## src/rtl/input_pixel_unpacker_pkg.sv

```systemverilog
// Shared pixel constants and FSM state type for the input pixel unpacker.
package input_pixel_unpacker_pkg;

  localparam int              CH_W     = 8;
  localparam int              CH_N     = 3;
  localparam logic [CH_W-1:0] RECENTRE = 8'h80;

  typedef enum logic [1:0] {
    ST_IDLE,
    ST_RUN,
    ST_DRAIN
  } state_t;

  // Flipping the top bit maps uint8 0..255 onto int8 -128..127.
  function automatic logic [CH_W-1:0] recentre(input logic [CH_W-1:0] chByte,
                                               input logic            enable);
    return enable ? (chByte ^ RECENTRE) : chByte;
  endfunction

endpackage

```

## src/rtl/input_pixel_unpacker_skid_fifo2.sv

```systemverilog
// Two-entry register FIFO. The head entry is always visible on head_o.
// count_o says how many entries hold data.
module pixel_skid_fifo2 #(
  parameter int WIDTH = 8
) (
  input  logic             clk,
  input  logic             rst,
  input  logic             push_i,
  input  logic             pop_i,
  input  logic [WIDTH-1:0] data_i,
  output logic [WIDTH-1:0] head_o,
  output logic [1:0]       count_o
);

  logic [WIDTH-1:0] entry0_q, entry0_d;
  logic [WIDTH-1:0] entry1_q, entry1_d;
  logic [1:0]       count_q, count_d;
  logic             doPush, doPop;

  assign doPush = push_i & (count_q != 2'd2);
  assign doPop  = pop_i & (count_q != 2'd0);

  // Entry 0 is the head; a pop shifts entry 1 forward, a push fills the first free slot.
  always_comb begin
    entry0_d = entry0_q;
    entry1_d = entry1_q;
    count_d  = count_q;
    case ({doPush, doPop})
      2'b10: begin
        if (count_q == 2'd0) begin
          entry0_d = data_i;
        end else begin
          entry1_d = data_i;
        end
        count_d = count_q + 2'd1;
      end
      2'b01: begin
        entry0_d = entry1_q;
        count_d  = count_q - 2'd1;
      end
      2'b11: begin
        entry0_d = data_i;
      end
      default: begin
      end
    endcase
  end

  // Storage registers; reset empties the buffer and zeroes the visible head.
  always_ff @(posedge clk) begin
    if (rst) begin
      entry0_q <= '0;
      entry1_q <= '0;
      count_q  <= 2'd0;
    end else begin
      entry0_q <= entry0_d;
      entry1_q <= entry1_d;
      count_q  <= count_d;
    end
  end

  assign head_o  = entry0_q;
  assign count_o = count_q;

endmodule

```

## src/rtl/input_pixel_unpacker.sv

```systemverilog
// Pixel unpacker: pops 24-bit pixels from the input adapter, splits them into
// channels with optional int8 recentring, tags them with x/y and frame flags,
// and presents them on a valid/ready stream through a 2-entry buffer.
module input_pixel_unpacker
  import input_pixel_unpacker_pkg::*;
#(
  parameter int IMG_W     = 512,
  parameter int IMG_H     = 256,
  parameter int SIGNED_EN = 1
) (
  input  logic                     clk,
  input  logic                     rst,
  input  logic                     i_start,
  input  logic [CH_N*CH_W-1:0]     i_data,
  input  logic                     i_empty,
  output logic                     o_fifo_rd_en,
  output logic [CH_W-1:0]          o_ch0,
  output logic [CH_W-1:0]          o_ch1,
  output logic [CH_W-1:0]          o_ch2,
  output logic [$clog2(IMG_W)-1:0] o_x,
  output logic [$clog2(IMG_H)-1:0] o_y,
  output logic                     o_sof,
  output logic                     o_eol,
  output logic                     o_eof,
  output logic                     o_valid,
  input  logic                     i_ready,
  output logic                     o_busy,
  output logic                     o_frame_done
);

  localparam int            XW      = $clog2(IMG_W);
  localparam int            YW      = $clog2(IMG_H);
  localparam int            EW      = CH_N*CH_W + XW + YW + 3;
  localparam logic [XW-1:0] X_LAST  = XW'(IMG_W - 1);
  localparam logic [YW-1:0] Y_LAST  = YW'(IMG_H - 1);
  localparam logic          FLIP_EN = (SIGNED_EN != 0);

  state_t        state_q, state_d;
  logic [XW-1:0] x_q, x_d;
  logic [YW-1:0] y_q, y_d;
  logic [1:0]    bufCount;
  logic [EW-1:0] pushEntry, headEntry;
  logic          rdEn, beatTaken, atSof, atEol, atEof, frameDone;

  assign rdEn      = (state_q == ST_RUN) & ~i_empty & (bufCount < 2'd2);
  assign beatTaken = o_valid & i_ready;
  assign atSof     = (x_q == '0) & (y_q == '0);
  assign atEol     = (x_q == X_LAST);
  assign atEof     = atEol & (y_q == Y_LAST);

  assign pushEntry = {recentre(i_data[2*CH_W +: CH_W], FLIP_EN),
                      recentre(i_data[CH_W +: CH_W], FLIP_EN),
                      recentre(i_data[0 +: CH_W], FLIP_EN),
                      x_q, y_q, atSof, atEol, atEof};

  // Frame sequencing: run until the last pixel is popped, then drain until the EOF beat leaves.
  always_comb begin
    state_d   = state_q;
    frameDone = 1'b0;
    case (state_q)
      ST_IDLE: begin
        if (i_start) begin
          state_d = ST_RUN;
        end
      end
      ST_RUN: begin
        if (rdEn && atEof) begin
          state_d = ST_DRAIN;
        end
      end
      ST_DRAIN: begin
        if (beatTaken && o_eof && (bufCount == 2'd1)) begin
          state_d   = ST_IDLE;
          frameDone = 1'b1;
        end
      end
      default: begin
        state_d = ST_IDLE;
      end
    endcase
  end

  // Raster position of the next pixel to pop; cleared when a frame starts.
  always_comb begin
    x_d = x_q;
    y_d = y_q;
    if ((state_q == ST_IDLE) && i_start) begin
      x_d = '0;
      y_d = '0;
    end else if (rdEn) begin
      if (atEof) begin
        x_d = '0;
        y_d = '0;
      end else if (atEol) begin
        x_d = '0;
        y_d = y_q + YW'(1);
      end else begin
        x_d = x_q + XW'(1);
      end
    end
  end

  // State and position registers.
  always_ff @(posedge clk) begin
    if (rst) begin
      state_q <= ST_IDLE;
      x_q     <= '0;
      y_q     <= '0;
    end else begin
      state_q <= state_d;
      x_q     <= x_d;
      y_q     <= y_d;
    end
  end

  pixel_skid_fifo2 #(
    .WIDTH(EW)
  ) u_buffer (
    .clk    (clk),
    .rst    (rst),
    .push_i (rdEn),
    .pop_i  (beatTaken),
    .data_i (pushEntry),
    .head_o (headEntry),
    .count_o(bufCount)
  );

  assign {o_ch0, o_ch1, o_ch2, o_x, o_y, o_sof, o_eol, o_eof} = headEntry;

  assign o_fifo_rd_en = rdEn;
  assign o_valid      = (bufCount != 2'd0);
  assign o_busy       = (state_q != ST_IDLE);
  assign o_frame_done = frameDone;

endmodule

```

## config.mk

```make
export PLATFORM = asap7
export DESIGN_NAME = input_pixel_unpacker
export DESIGN_NICKNAME = d
export VERILOG_FILES = /design/src/rtl/input_pixel_unpacker_pkg.sv /design/src/rtl/input_pixel_unpacker_skid_fifo2.sv /design/src/rtl/input_pixel_unpacker.sv
export SDC_FILE = /design/constraint.sdc
export NUM_CORES = 1
export LEC_CHECK = 0
export BUFFER_PORTS_ARGS = -buffer_cell BUFx2_ASAP7_75t_R
export CAP_MARGIN = 0
export CORE_UTILIZATION = 35
export CORNER = BC
export DETAILED_ROUTE_END_ITERATION = 8
export PLACE_DENSITY = 0.57
export SKIP_LAST_GASP = 1
export SLEW_MARGIN = 20
export SYNTH_ARGS = -nofsm -noshare
export SYNTH_HDL_FRONTEND = slang
export SYNTH_SLANG_ARGS = --single-unit
```

## constraint.sdc

```tcl
# times in ps, capacitances in fF
create_clock -name clk -period 420 [get_ports clk]
set_clock_uncertainty 10 [all_clocks]
set_input_delay 21 -clock clk [delete_from_list [all_inputs] [get_ports clk]]
set_output_delay 21 -clock clk [all_outputs]
set_load 2 [all_outputs]
```

==> results of run 1 <==
cells in the final DEF, fill, tap and decap left out:
cell type             synthesis  layout
OA211x2_ASAP7_75t_R          46      46
NOR2x1_ASAP7_75t_R            6       6
AND2x2_ASAP7_75t_R            7       7
OA31x2_ASAP7_75t_R            7       7
INVx3_ASAP7_75t_R             0       1
AO32x1_ASAP7_75t_R           41      41
OA21x2_ASAP7_75t_R           10      10
AND4x1_ASAP7_75t_R            9       9
AND5x1_ASAP7_75t_R            5       5
AOI21x1_ASAP7_75t_R           5       5
DFFHQNx1_ASAP7_75t_R        109     109
BUFx6f_ASAP7_75t_R            4       1
AND3x1_ASAP7_75t_R           11      11
BUFx3_ASAP7_75t_R             6       4
OR4x1_ASAP7_75t_R             7       7
NOR3x1_ASAP7_75t_R            3       3
INVx2_ASAP7_75t_R             3       3
BUFx2_ASAP7_75t_R            35     133
NAND2x1_ASAP7_75t_R          27      27
OR3x2_ASAP7_75t_R             1       1
BUFx4_ASAP7_75t_R             0       9
AO21x1_ASAP7_75t_R           44      44
AOI211x1_ASAP7_75t_R          2       2
XNOR2x2_ASAP7_75t_R           3       3
OR2x2_ASAP7_75t_R            25      25
OR3x1_ASAP7_75t_R            51      51
AO31x2_ASAP7_75t_R            1       1
OAI21x1_ASAP7_75t_R           6       6
OR5x1_ASAP7_75t_R             4       4
INVx1_ASAP7_75t_R           112     112
NAND2x2_ASAP7_75t_R           1       1
BUFx4f_ASAP7_75t_R            6       3
area by class of cell:
| type | count | share of cell area |
|---|---|---|
| well taps | 106 | 0.0364 |
| multi-input cells | 322 | 0.394 |
| inverters | 115 | 0.0598 |
| repair buffers | 137 | 0.119 |
| clock inverters | 1 | 0.000859 |
| flip-flops and latches | 109 | 0.374 |
| clock buffers | 13 | 0.0158 |
flip-flops by register name (all words and copies together) (netlist names):
signal,count
u_buffer.count_o,2
x_q,9
y_q,8
u_buffer.head_o,44
u_buffer.entry1_q,44
state_q,2
final timing paths:
path / startpoint / to / slack, ps / depth (start not counted)
worst max-delay path: state_q[0] / u_buffer.entry1_q[20] / 135 / 5
worst min-delay path: rst / u_buffer.entry1_q[0] / 7 / 5
worst max register to register: state_q[0] / u_buffer.entry1_q[20] / 135 / 5
worst min register to register: u_buffer.head_o[31] / u_buffer.head_o[31] / 34 / 2
logic make-up (layout without fill, tap and decap cells):
kind of cell | count (synthesis) | in the layout | share of synthesized area
buffers and inverters | 166 | 266 | 0.126
AO/OA/AOI/OAI | 162 | 162 | 0.247
AND/OR/NAND/NOR | 157 | 157 | 0.195
flip-flops | 109 | 109 | 0.426
XOR/XNOR | 3 | 3 | 0.00645
stage by stage:
| step | cell area, um^2 | instances | hold WS (ps) | utilization |
|---|---|---|---|---|
| floorplan | 74.6 | 597 | 23.1 | - |
| global placement | 79.4 | 733 | 25.8 | 0.382 |
| detailed placement | 79.4 | 733 | 25.9 | 0.382 |
| CTS | 84.9 | 803 | 5.89 | 0.408 |
| global route | 84.9 | 803 | 5.61 | 0.408 |
| finish | 84.9 | 803 | 6.60 | 0.408 |
repair_timing:
action	in CTS	in global routing
hold endpoints to repair	54	0
hold buffers	56	0
endpoints found under the setup margin	0	0
resized for setup	0	0
report_power, final:
group / switching [mW] / internal [mW] / leakage, nW
clock: 0.123 / 0.0731 / 1.04
sequential: 0.00512 / 0.407 / 17.9
combinational: 0.0555 / 0.0513 / 34.7
metal layers:
| layer | global-route usage | routed length, um | share of wire | vias to the layer above |
|---|---|---|---|---|
| M4 | 0.0153 | 104 | 0.064 | 51 |
| M7 | 0 | 0 | 0 | - |
| M3 | 0.144 | 785 | 0.49 | 264 |
| M5 | 0.0224 | 47 | 0.029 | 0 |
| M2 | 0.164 | 676 | 0.42 | 3055 |
| M1 | - | - | - | 2245 |
| M6 | 0 | 0 | 0 | 0 |
worst max-delay path: cells and delay by family (launching register included):
| kind | cells | cell delay (ps) |
|---|---|---|
| simple gates | 3 | 130 |
| flops | 1 | 54 |
| buf+inv | 1 | 34 |
| compound gates | 1 | 25 |
==> flow_results.org, run 1 <==
** Placed design
- Buffers placed on the I/O ports in this run total 76.
- Routability-driven placement finished with a final weighted congestion of 0.539.
- Post-placement worst setup slack :: 142 ps
- Detailed placer's ending HPWL :: 1.01 mm

** STA
- After routing, the total negative slack on setup checks comes to 0 ps.
- Final period utilization :: 0.679
- Setup repair after global routing left no endpoint under its margin.
- Number of failing setup endpoints in the final timing report :: 0
- Timing would allow up to 3510 MHz.
- Slew at the pin closest to its max-slew limit :: 197 ps
- Final Max Slew Viols :: 0
- Measured against its own limit, the worst slew margin works out to 0.385.
- The worst path needs 285 ps of the cycle, external delays included.
- Total count of hold-check failures in the final report :: 0
- Minimum setup slack in the final design :: 135 ps

** Clock network
- Htree depth :: 3
- Clock root buffer :: BUFx4_ASAP7_75t_R
- For the worst-skew pair, the clock arrives at the later sink with an insertion delay of 49 ps.
- CTS tree :: done
- Clock Sink Count :: 109
- Buffers added to address setup during post-CTS repair amount to 0.
- The clock passes through at most 2 buffers.
- CTS buffer count :: 9
- After clock tree synthesis, the clock-pin slew on the worst setup and hold paths is 22 ps.

** Critical path
- In this design, the critical path's most frequently occurring cell is OR2x2_ASAP7_75t_R.
- For this run, the slowest stage of the critical path takes 70 ps.
- Nature of the critical path endpoint :: flop
- Startpoint types :: flop
- The worst setup path is of the reg2reg kind.
- Among all stages on the critical path, the largest delay is contributed by OR5x1_ASAP7_75t_R.
- For the worst setup path, the data arrival time is 324 ps.
- The signal on the critical path passes through OR2x2, OR5x1, BUFx6f, OR2x2, OA211x2.
- For the worst setup path, the data required time is 459 ps.
- Largest fanout on the critical path :: 48

** Drt
- Post-detailed-route DRC marker count :: 0
- For this run, the detailed router's first-pass iteration total came to 4.
- DRC marker count from the first detailed-route iteration :: 165
- Dividing the detail-routed wire length by the instance count gives 2.01 um.
- Via total after detailed routing :: 5,615
- After detailed routing, the total wire length is 1.61 mm.
- The detail route stage leaves a number of antenna-violating nets equal to 0.
- Dividing the detail-routed via count by the number of cells gives 6.99.

** Finish
- Filler Cells Inserted :: 1,064
- Sequential cell area :: 31.8 um^2
- Total area of multi-input combinational cells :: 33.4 um^2
- Compared with the post-synthesis result, the final layout area differs by 13.8%.
- Net count of the finished layout :: 723
- In the final layout, the share of cells above drive strength 1 is 0.366.
- # diodes :: 0

** Synthesis
- Synthesis instantiated 30 different standard cells from the library.
- By count the netlist is led by 112 x INVx1_ASAP7_75t_R, 109 x DFFHQNx1_ASAP7_75t_R, 51 x OR3x1_ASAP7_75t_R, 46 x OA211x2_ASAP7_75t_R, 44 x AO21x1_ASAP7_75t_R.
- Fraction of registers with async set or reset after synthesis :: 0
- Synth Register Bits :: 109
- Counting every net in the synthesized netlist gives 626.
- Synthesized netlist cell count :: 597
- Summed over all instances, the cell type with the most area after synthesis is DFFHQNx1_ASAP7_75t_R.
- The share of the Yosys chip area taken by registers is 0.426.
- Synth Flop Type :: DFFHQNx1_ASAP7_75t_R
- Most used standard cell by instance count after synthesis :: INVx1_ASAP7_75t_R
- Warnings, synthesis :: 1
- By area the synthesized netlist is led by DFFHQNx1_ASAP7_75t_R 43%, OA211x2_ASAP7_75t_R 7.2%, INVx1_ASAP7_75t_R 6.6%.
- The average instance in the mapped netlist occupies 0.125 um^2.
- Summed instance area of the synthesized netlist :: 74.6 um^2
- Share of the synthesized area in the top cell type :: 0.426

** Global route
- The first global-routing pass estimated 2.57 mm of wire.
- GR Util All Layers :: 0.0711
- Pin count of the biggest net entering global routing :: 49
- Summed over all layers, the global routing overflow is 0.
- The via count of the first global-routing pass is 5,233.

** Min path
- Classification of the worst-slack hold path :: in2reg

** Die
- For this design the top-level I/O count stands at 77.
- Rows :: 53
- The total area inside the core boundary comes to 208 um^2.
- The floorplan step set the die height to 16.6 um.
- Measured along the x axis, the die boundary spans 16.6 um.
- Starting density of the core :: 0.359
- Area of the die :: 276 um^2

** Power
- For this design the static power due to leakage is 53.6 nW.
- IR drop worst, VDD :: 1790 uV
- Dividing total power by cell area gives a power density of 8420 nW/um^2.
- Summing internal, switching and leakage power gives 0.715 mW.

** Run
- MaxCap Viol Count :: 0

** Outcome
- Outcome :: finished, final reports clean
Note: power is estimated with default switching activity, not from simulation.
==> run 2: changes to the inputs <==
clock period = 270 ps   (was 420 ps; I/O delays follow)
==> run 2 against run 1 <==
Critical path depth fell by 1. Critical endpoint is now o_fifo_rd_en. Design area rose by 2.7%. Global-route usage rose by 0.20 points. Register-to-register slack got worse by 99 ps. First-iteration DRC count fell by 10%. Combinational power rose by 62%.
==> flow_results.org, run 2 (synthesized netlist as in run 1, its figures left out) <==
** Outcome
- Outcome :: finished, final reports clean

** Critical path
- Slowest cell on the critical path :: DFFHQNx1_ASAP7_75t_R
- Nature of the critical path endpoint :: output pin
- The number of buffers and inverters on the critical path is 3.
- The endpoint identified for the worst register-to-register timing path is u_buffer.entry1_q[26].
- For the worst setup path, the data required time is 247 ps.
- Among cell families on the critical path, the largest total delay comes from buffers and inverters.
- Crit-path most repeated cell :: INVx2_ASAP7_75t_R
- Of all nets on the critical path, the largest fanout is 23.
- On the worst path, the slowest cell contributes a delay of 62 ps.
- The worst setup path is launched from a flop.
- Crit path depth :: 4
- The critical path goes through INVx2, OR3x2, INVx2, BUFx2.
- FF-to-FF path depth :: 5
- Type of the worst setup path :: reg2out
- Origin of the critical flop-to-flop path :: state_q[0]
- Across all register-to-register paths, the minimum setup slack is 36 ps.
- Arrival time worst endpoint :: 222 ps

** Drt
- M3 wire len :: 819 um
- The first detailed-routing pass ran for 4 iterations.
- Once detail routing completed, the nets flagged for antenna violations numbered 0.
- The detailed router finished its first iteration with 148 violations.
- Post-detailed-route DRC marker count :: 0
- Routed wire per std cell :: 1.99 um
- Total Wirelength :: 1.64 mm
- The routed design uses 131 um of M4 wire.
- Across all layers, the routed design uses 5,740 vias.
- Using the TritonRoute via totals, the vias-per-cell ratio works out to 6.97.
- After detailed routing, the wire length on M2 is 646 um.

** STA
- Counting I/O delays and the setup requirement, the final critical path takes 246 ps.
- For the pin with the worst max-slew slack, the measured transition is 95.7 ps.
- Headroom to the max-slew limit came out at 0.701.
- Dividing the final minimum period by the clock period gives 0.911.
- The count of endpoints failing hold in the final timing report came to 0.
- Total Neg Setup Slack :: 0 ps
- The number of max-slew violations in the final report came to 0.
- Setup repair after global routing missed its margin :: false
- Number of failing setup endpoints in the final timing report :: 0
- Static timing analysis puts the maximum clock frequency at 4070 MHz.

** Finish
- The number of antenna diodes in the final layout is 0.
- Area overhead of the layout relative to synthesis :: 16.8%
- Proportion of layout cells with a drive suffix above 1 :: 0.384
- After the flow finishes, the layout carries non-filler instances totaling 824.
- Filler Cells Inserted :: 1,046
- Sequential cell area :: 31.8 um^2
- The final layout contains 742 nets.
- In the layout the commonest cells are 144 x BUFx2_ASAP7_75t_R, 112 x INVx1_ASAP7_75t_R, 109 x DFFHQNx1_ASAP7_75t_R.
- The library cell used most frequently in the layout, excluding fill and tap cells, is BUFx2_ASAP7_75t_R.
- Finished Cell Area :: 87.2 um^2
- Total area of multi-input combinational cells :: 33.4 um^2

** Placed design
- Routability-driven placement finished with a final weighted congestion of 0.525.
- In this run the tool buffered the top-level ports with 76 buffer cells.
- Area after DPL :: 80.4 um^2
- The HPWL after detailed placement is 1.08 mm.
- Placed Instances :: 742

** Min path
- In this run the worst hold path is classified as in2reg.
- Cell depth of the worst hold path :: 5
- Worst Hold End :: u_buffer.entry1_q[35]
- Source of the worst hold timing path :: i_data[15]

** Clock network
- Htree depth :: 3
- The longest clock path from root to sink contains 2 buffers.
- Count of instances resized after the clock tree is built :: 0
- Clock tree synthesis found a total of 109 sinks.
- Later-pin clock latency in the skew report :: 52 ps
- Clock transition time at the flip-flop clock pins of the worst setup and hold paths :: 24 ps
- TritonCTS built the clock tree.
- The root buffer cell chosen for the clock tree is BUFx4_ASAP7_75t_R.
- CTS buffer count :: 9

** Power
- Overall power of the completed layout :: 1.19 mW
- Static leakage power :: 55.8 nW
- IR analysis of the VDD net gives a maximum drop of 2900 uV.
- Dividing total power by cell area gives a power density of 13,700 nW/um^2.

** Die
- Rows :: 53
- Horizontal die dimension :: 16.6 um
- Area of the die :: 276 um^2
- Area of the core :: 208 um^2
- Starting density of the core :: 0.359
- In this run the count of I/O pins placed on the die edge is 77.
- Height of the die :: 16.6 um

** Global route
- Pin count of the biggest net entering global routing :: 48
- Remaining global-route overflow :: 0
- Via count of the first global-routing pass :: 5,339
- In the global route stage, overall resource usage came out at 0.0731.
- The first global-routing pass estimated 2.65 mm of wire.

** Run
- MaxCap Viol Count :: 0
-- run 2: routing by layer --
| layer | vias to the layer above | global-route usage | part of all wire |
|---|---|---|---|
| M5 | 0 | 0.0184 | 0.026 |
| M6 | 0 | 0 | 0 |
| M3 | 343 | 0.153 | 0.50 |
| M2 | 3064 | 0.163 | 0.39 |
| M1 | 2285 | - | - |
| M7 | - | 0 | 0 |
| M4 | 48 | 0.0190 | 0.080 |
-- run 2: report_power, final --
group	switching (mW)	leakage (nW)	internal [mW]	total, mW
Clock	0.203	1.63	0.176	0.379
Sequential	0.00792	17.9	0.633	0.641
Combinational	0.0878	36.2	0.0852	0.173
Total	0.299	55.8	0.894	1.19
-- run 2: how the worst max path moves through the flow --
stage                   startpoint                    end  slack [ps]
3_5_place_dp            state_q[0]    u_buffer.head_o[21]          39
4_1_cts                 state_q[0]           o_fifo_rd_en          24
2_1_floorplan           state_q[0]     u_buffer.head_o[2]          68
6_report       u_buffer.count_o[1]           o_fifo_rd_en          24
3_3_place_gp            state_q[0]  u_buffer.entry1_q[25]          43
5_1_grt        u_buffer.count_o[1]           o_fifo_rd_en          16
-- run 2: repair_timing --
action,4_1_cts,5_1_grt
hold endpoints to repair,56,3
endpoints found under the setup margin,0,0
hold buffers,63,3
setup buffers,0,0
-- run 2: cell type report --
| cell class | instances | share of cell area |
|---|---|---|
| clock buffer | 15 | 0.0216 |
| clock inverter | 1 | 0.00117 |
| inverter | 115 | 0.0582 |
| multi-input combinational | 322 | 0.383 |
| sequential | 109 | 0.365 |
| tap | 106 | 0.0355 |
| timing repair buffer | 156 | 0.135 |
-- run 2: stage by stage --
stage	hold slack (ps)	util	setup WS [ps]
floorplan	15.6	-	68.4
global placement	18.0	0.387	42.7
detailed placement	18.6	0.387	39.2
CTS	0.0439	0.418	24.4
global route	0.0754	0.419	16.1
finish	1.78	0.419	24.0
-- run 2: worst register-to-register path, delay by kind of cell (launching register included) --
family | cells | stage delay (ps)
buf+inv | 1 | 30
simple gates | 3 | 113
flops | 1 | 54
compound gates | 1 | 25
==> run 3: changes to the inputs <==
--- a/config.mk
+++ b/config.mk
@@ -8,4 +8,5 @@
 export BUFFER_PORTS_ARGS = -buffer_cell BUFx2_ASAP7_75t_R
 export CAP_MARGIN = 0
+export CORE_MARGIN = 0.5
 export CORE_UTILIZATION = 35
 export CORNER = BC
@@ -17,2 +18,3 @@
 export SYNTH_HDL_FRONTEND = slang
 export SYNTH_SLANG_ARGS = --single-unit
+export TNS_END_PERCENT = 30
==> constraint.sdc (replaced) <==
# times in ps, capacitances in fF
create_clock -name clk -period 270 [get_ports clk]
set_clock_uncertainty 10 [all_clocks]
set_input_delay 54 -clock clk [delete_from_list [all_inputs] [get_ports clk]]
set_output_delay 54 -clock clk [all_outputs]
set_load 2 [all_outputs]
==> run 3 against run 2 <==
Final cell count is 7.5% lower. Maximum frequency is 6.2% lower. Hold slack better by 1.9 ps. Die area is 12% lower. Critical endpoint unchanged. Largest power group unchanged. Highest routed layer unchanged.
==> flow_results.org, run 3 (synthesized netlist as in run 1, its figures left out) <==
** Clock network
- Buffers from clock root to sink, at most :: 2
- In this run, post-CTS hold repair placed 0 buffers.
- CTS tree :: done
- Clock tree synthesis selected as its root buffer the cell BUFx4_ASAP7_75t_R.
- Htree depth :: 3
- Clock transition time at the flip-flop clock pins of the worst setup and hold paths :: 23 ps
- Clock latency on the worst-skew pair, taken at its later pin, is 50 ps.
- Clock Sink Count :: 109
- CTS buffer count :: 9

** STA
- Across all setup checks in the final design, the least slack found is 7.75 ps.
- Remaining max-slew budget at the tightest pin :: 0.698
- Adding up every negative setup slack in the final design gives 0 ps.
- Setup violations remaining at the end of the flow were counted as 0.
- Final period utilization :: 0.971
- Static timing analysis puts the maximum clock frequency at 3810 MHz.
- For the pin with the worst max-slew slack, the measured transition is 96.8 ps.
- Setup repair after global routing missed its margin :: false
- Shortest period the worst path allows :: 262 ps
- The number of max-slew violations in the final report was 0.
- The count of endpoints failing hold in the final timing report is 0.

** Critical path
- STA puts the critical path data arrival time at 198 ps.
- Of all nets on the critical path, the largest fanout is 20.
- At the worst endpoint, the required time is 206 ps.
- STA classifies the critical path startpoint as a flop.
- Gate family responsible for the most delay along the worst path :: flip-flops
- The worst setup path is captured at an output pin.
- The slowest stage of the critical path is the DFFHQNx2_ASAP7_75t_R cell.
- The number of buffers and inverters on the critical path is 3.
- In this design, the stage delay of the slowest critical-path cell is 57 ps.
- Type of the worst setup path :: reg2out
- Cells traversed along the worst timing path :: INVx2, OR3x2, INVx3, BUFx2

** Drt
- After the first detailed-routing iteration, the DRC count stood at 136.
- Count of antenna-violating nets left after detailed routing :: 0
- After detailed routing, the average wire length per cell comes to 2.00 um.
- For this run, design rule violations remaining after detail routing come to 0.
- The routed layout has 5,389 vias.
- The detailed router put a total of 622 um of wire on M2.
- Detail-routed via count per cell :: 7.07
- Wires add up to 1.53 mm.
- First-pass DRT Iterations :: 3
- M4 WL :: 117 um
- M3 wire len :: 739 um

** Die
- In this run the standard cell core region covers 208 um^2.
- The die covers 243 um^2.
- The initial utilization of the core area, before any placement, comes to 0.359.
- Total I/O pin count :: 77
- In this run the vertical extent of the chip is 15.6 um.
- Rows :: 53
- Measured along the x axis, the die boundary spans 15.6 um.

** Finish
- At the end of the flow, the number of nets in the layout was 680.
- The number of antenna diodes in the final layout is 0.
- Proportion of layout cells with a drive suffix above 1 :: 0.331
- Area overhead of the layout relative to synthesis :: 11.2%
- Leading cell types in the layout, fill and taps excluded :: 112 x INVx1_ASAP7_75t_R, 106 x DFFHQNx1_ASAP7_75t_R, 78 x BUFx2_ASAP7_75t_R
- Filler Cells Inserted :: 1,021
- Most common cell after layout, fill and taps aside :: INVx1_ASAP7_75t_R

** Placed design
- Detailed placer's ending HPWL :: 1.01 mm
- Timing analysis after detailed placement gives a worst setup slack of 34.6 ps.
- Number of buffers inserted by port buffering :: 76
- Routability-driven placement congestion ratio :: 0.517

** Global route
- The via count of the first global-routing pass is 4,905.
- Global-route wire length before repair :: 2.41 mm
- Pin count of the biggest net entering global routing :: 48
- GR Util All Layers :: 0.0769
- Global routing finished with a remaining overflow of 0.

** Outcome
- The run finished with clean final reports.

** Power
- Summed over all cells, the static leakage comes to 53.8 nW.
- VDD sags by at most 2960 uV.
- Power spread over the standard cell area amounts to 14,400 nW/um^2.

** Min path
- The min-delay analysis places its worst path in the category in2reg.

** Run
- MaxCap Viol Count :: 0
## run 3: final timing paths
kind / from / endpoint / cells past startpoint / slack [ps]
setup / recovery: u_buffer.count_o[1] / o_fifo_rd_en / 4 / 8
hold / removal: rst / u_buffer.entry1_q[0] / 2 / 4
setup reg to reg: u_buffer.count_o[0] / u_buffer.head_o[29] / 5 / 36
hold reg to reg: x_q[7] / x_q[7] / 1 / 34
## run 3: through the flow
step	hold slack, ps	total power, mW	utilization	instances	instance area (um^2)
floorplan	29.7	0.783	-	597	74.6
finish	3.67	1.19	0.399	762	83.0
CTS	1.85	1.20	0.398	759	82.7
detailed placement	33.4	0.818	0.387	742	80.4
global route	1.65	1.22	0.399	762	83.0
global placement	33.1	0.817	0.387	742	80.4
## run 3: repair_timing
action,in CTS,in global routing
setup buffers,1,3
resized for setup,4,0
endpoints found under the setup margin,1,1
hold endpoints to repair,0,0
## run 3: power by group
part           internal, mW  switching, mW  total [mW]
Sequential            0.633        0.00735       0.640
Clock                 0.199          0.201       0.400
Combinational        0.0701         0.0827       0.153
Total                 0.902          0.291        1.19
## run 3: worst register-to-register path: stages, from the launching register on
cell and delay (ps):
DFFHQNx1_ASAP7_75t_R 58, NAND2x2_ASAP7_75t_R 24, AND2x2_ASAP7_75t_R 41, NOR3x1_ASAP7_75t_R 20, BUFx3_ASAP7_75t_R 35, AO32x1_ASAP7_75t_R 46
## run 3: final cells by class
cell class | count | area (um^2) | area share
clock buffers | 15 | 2.08 | 0.0251
clock inverters | 1 | 0.0729 | 0.000878
inverters | 115 | 5.09 | 0.0613
multi-input cells | 322 | 33.4 | 0.403
flip-flops and latches | 109 | 31.8 | 0.384
well taps | 106 | 3.09 | 0.0372
repair buffers | 94 | 7.41 | 0.0892
## run 3: routing by layer
metal  share of wire  global-route usage
M2              0.41               0.177
M3              0.48               0.154
M4             0.077              0.0203
M5             0.030              0.0251
M6                 0                   0
M7                 0                   0
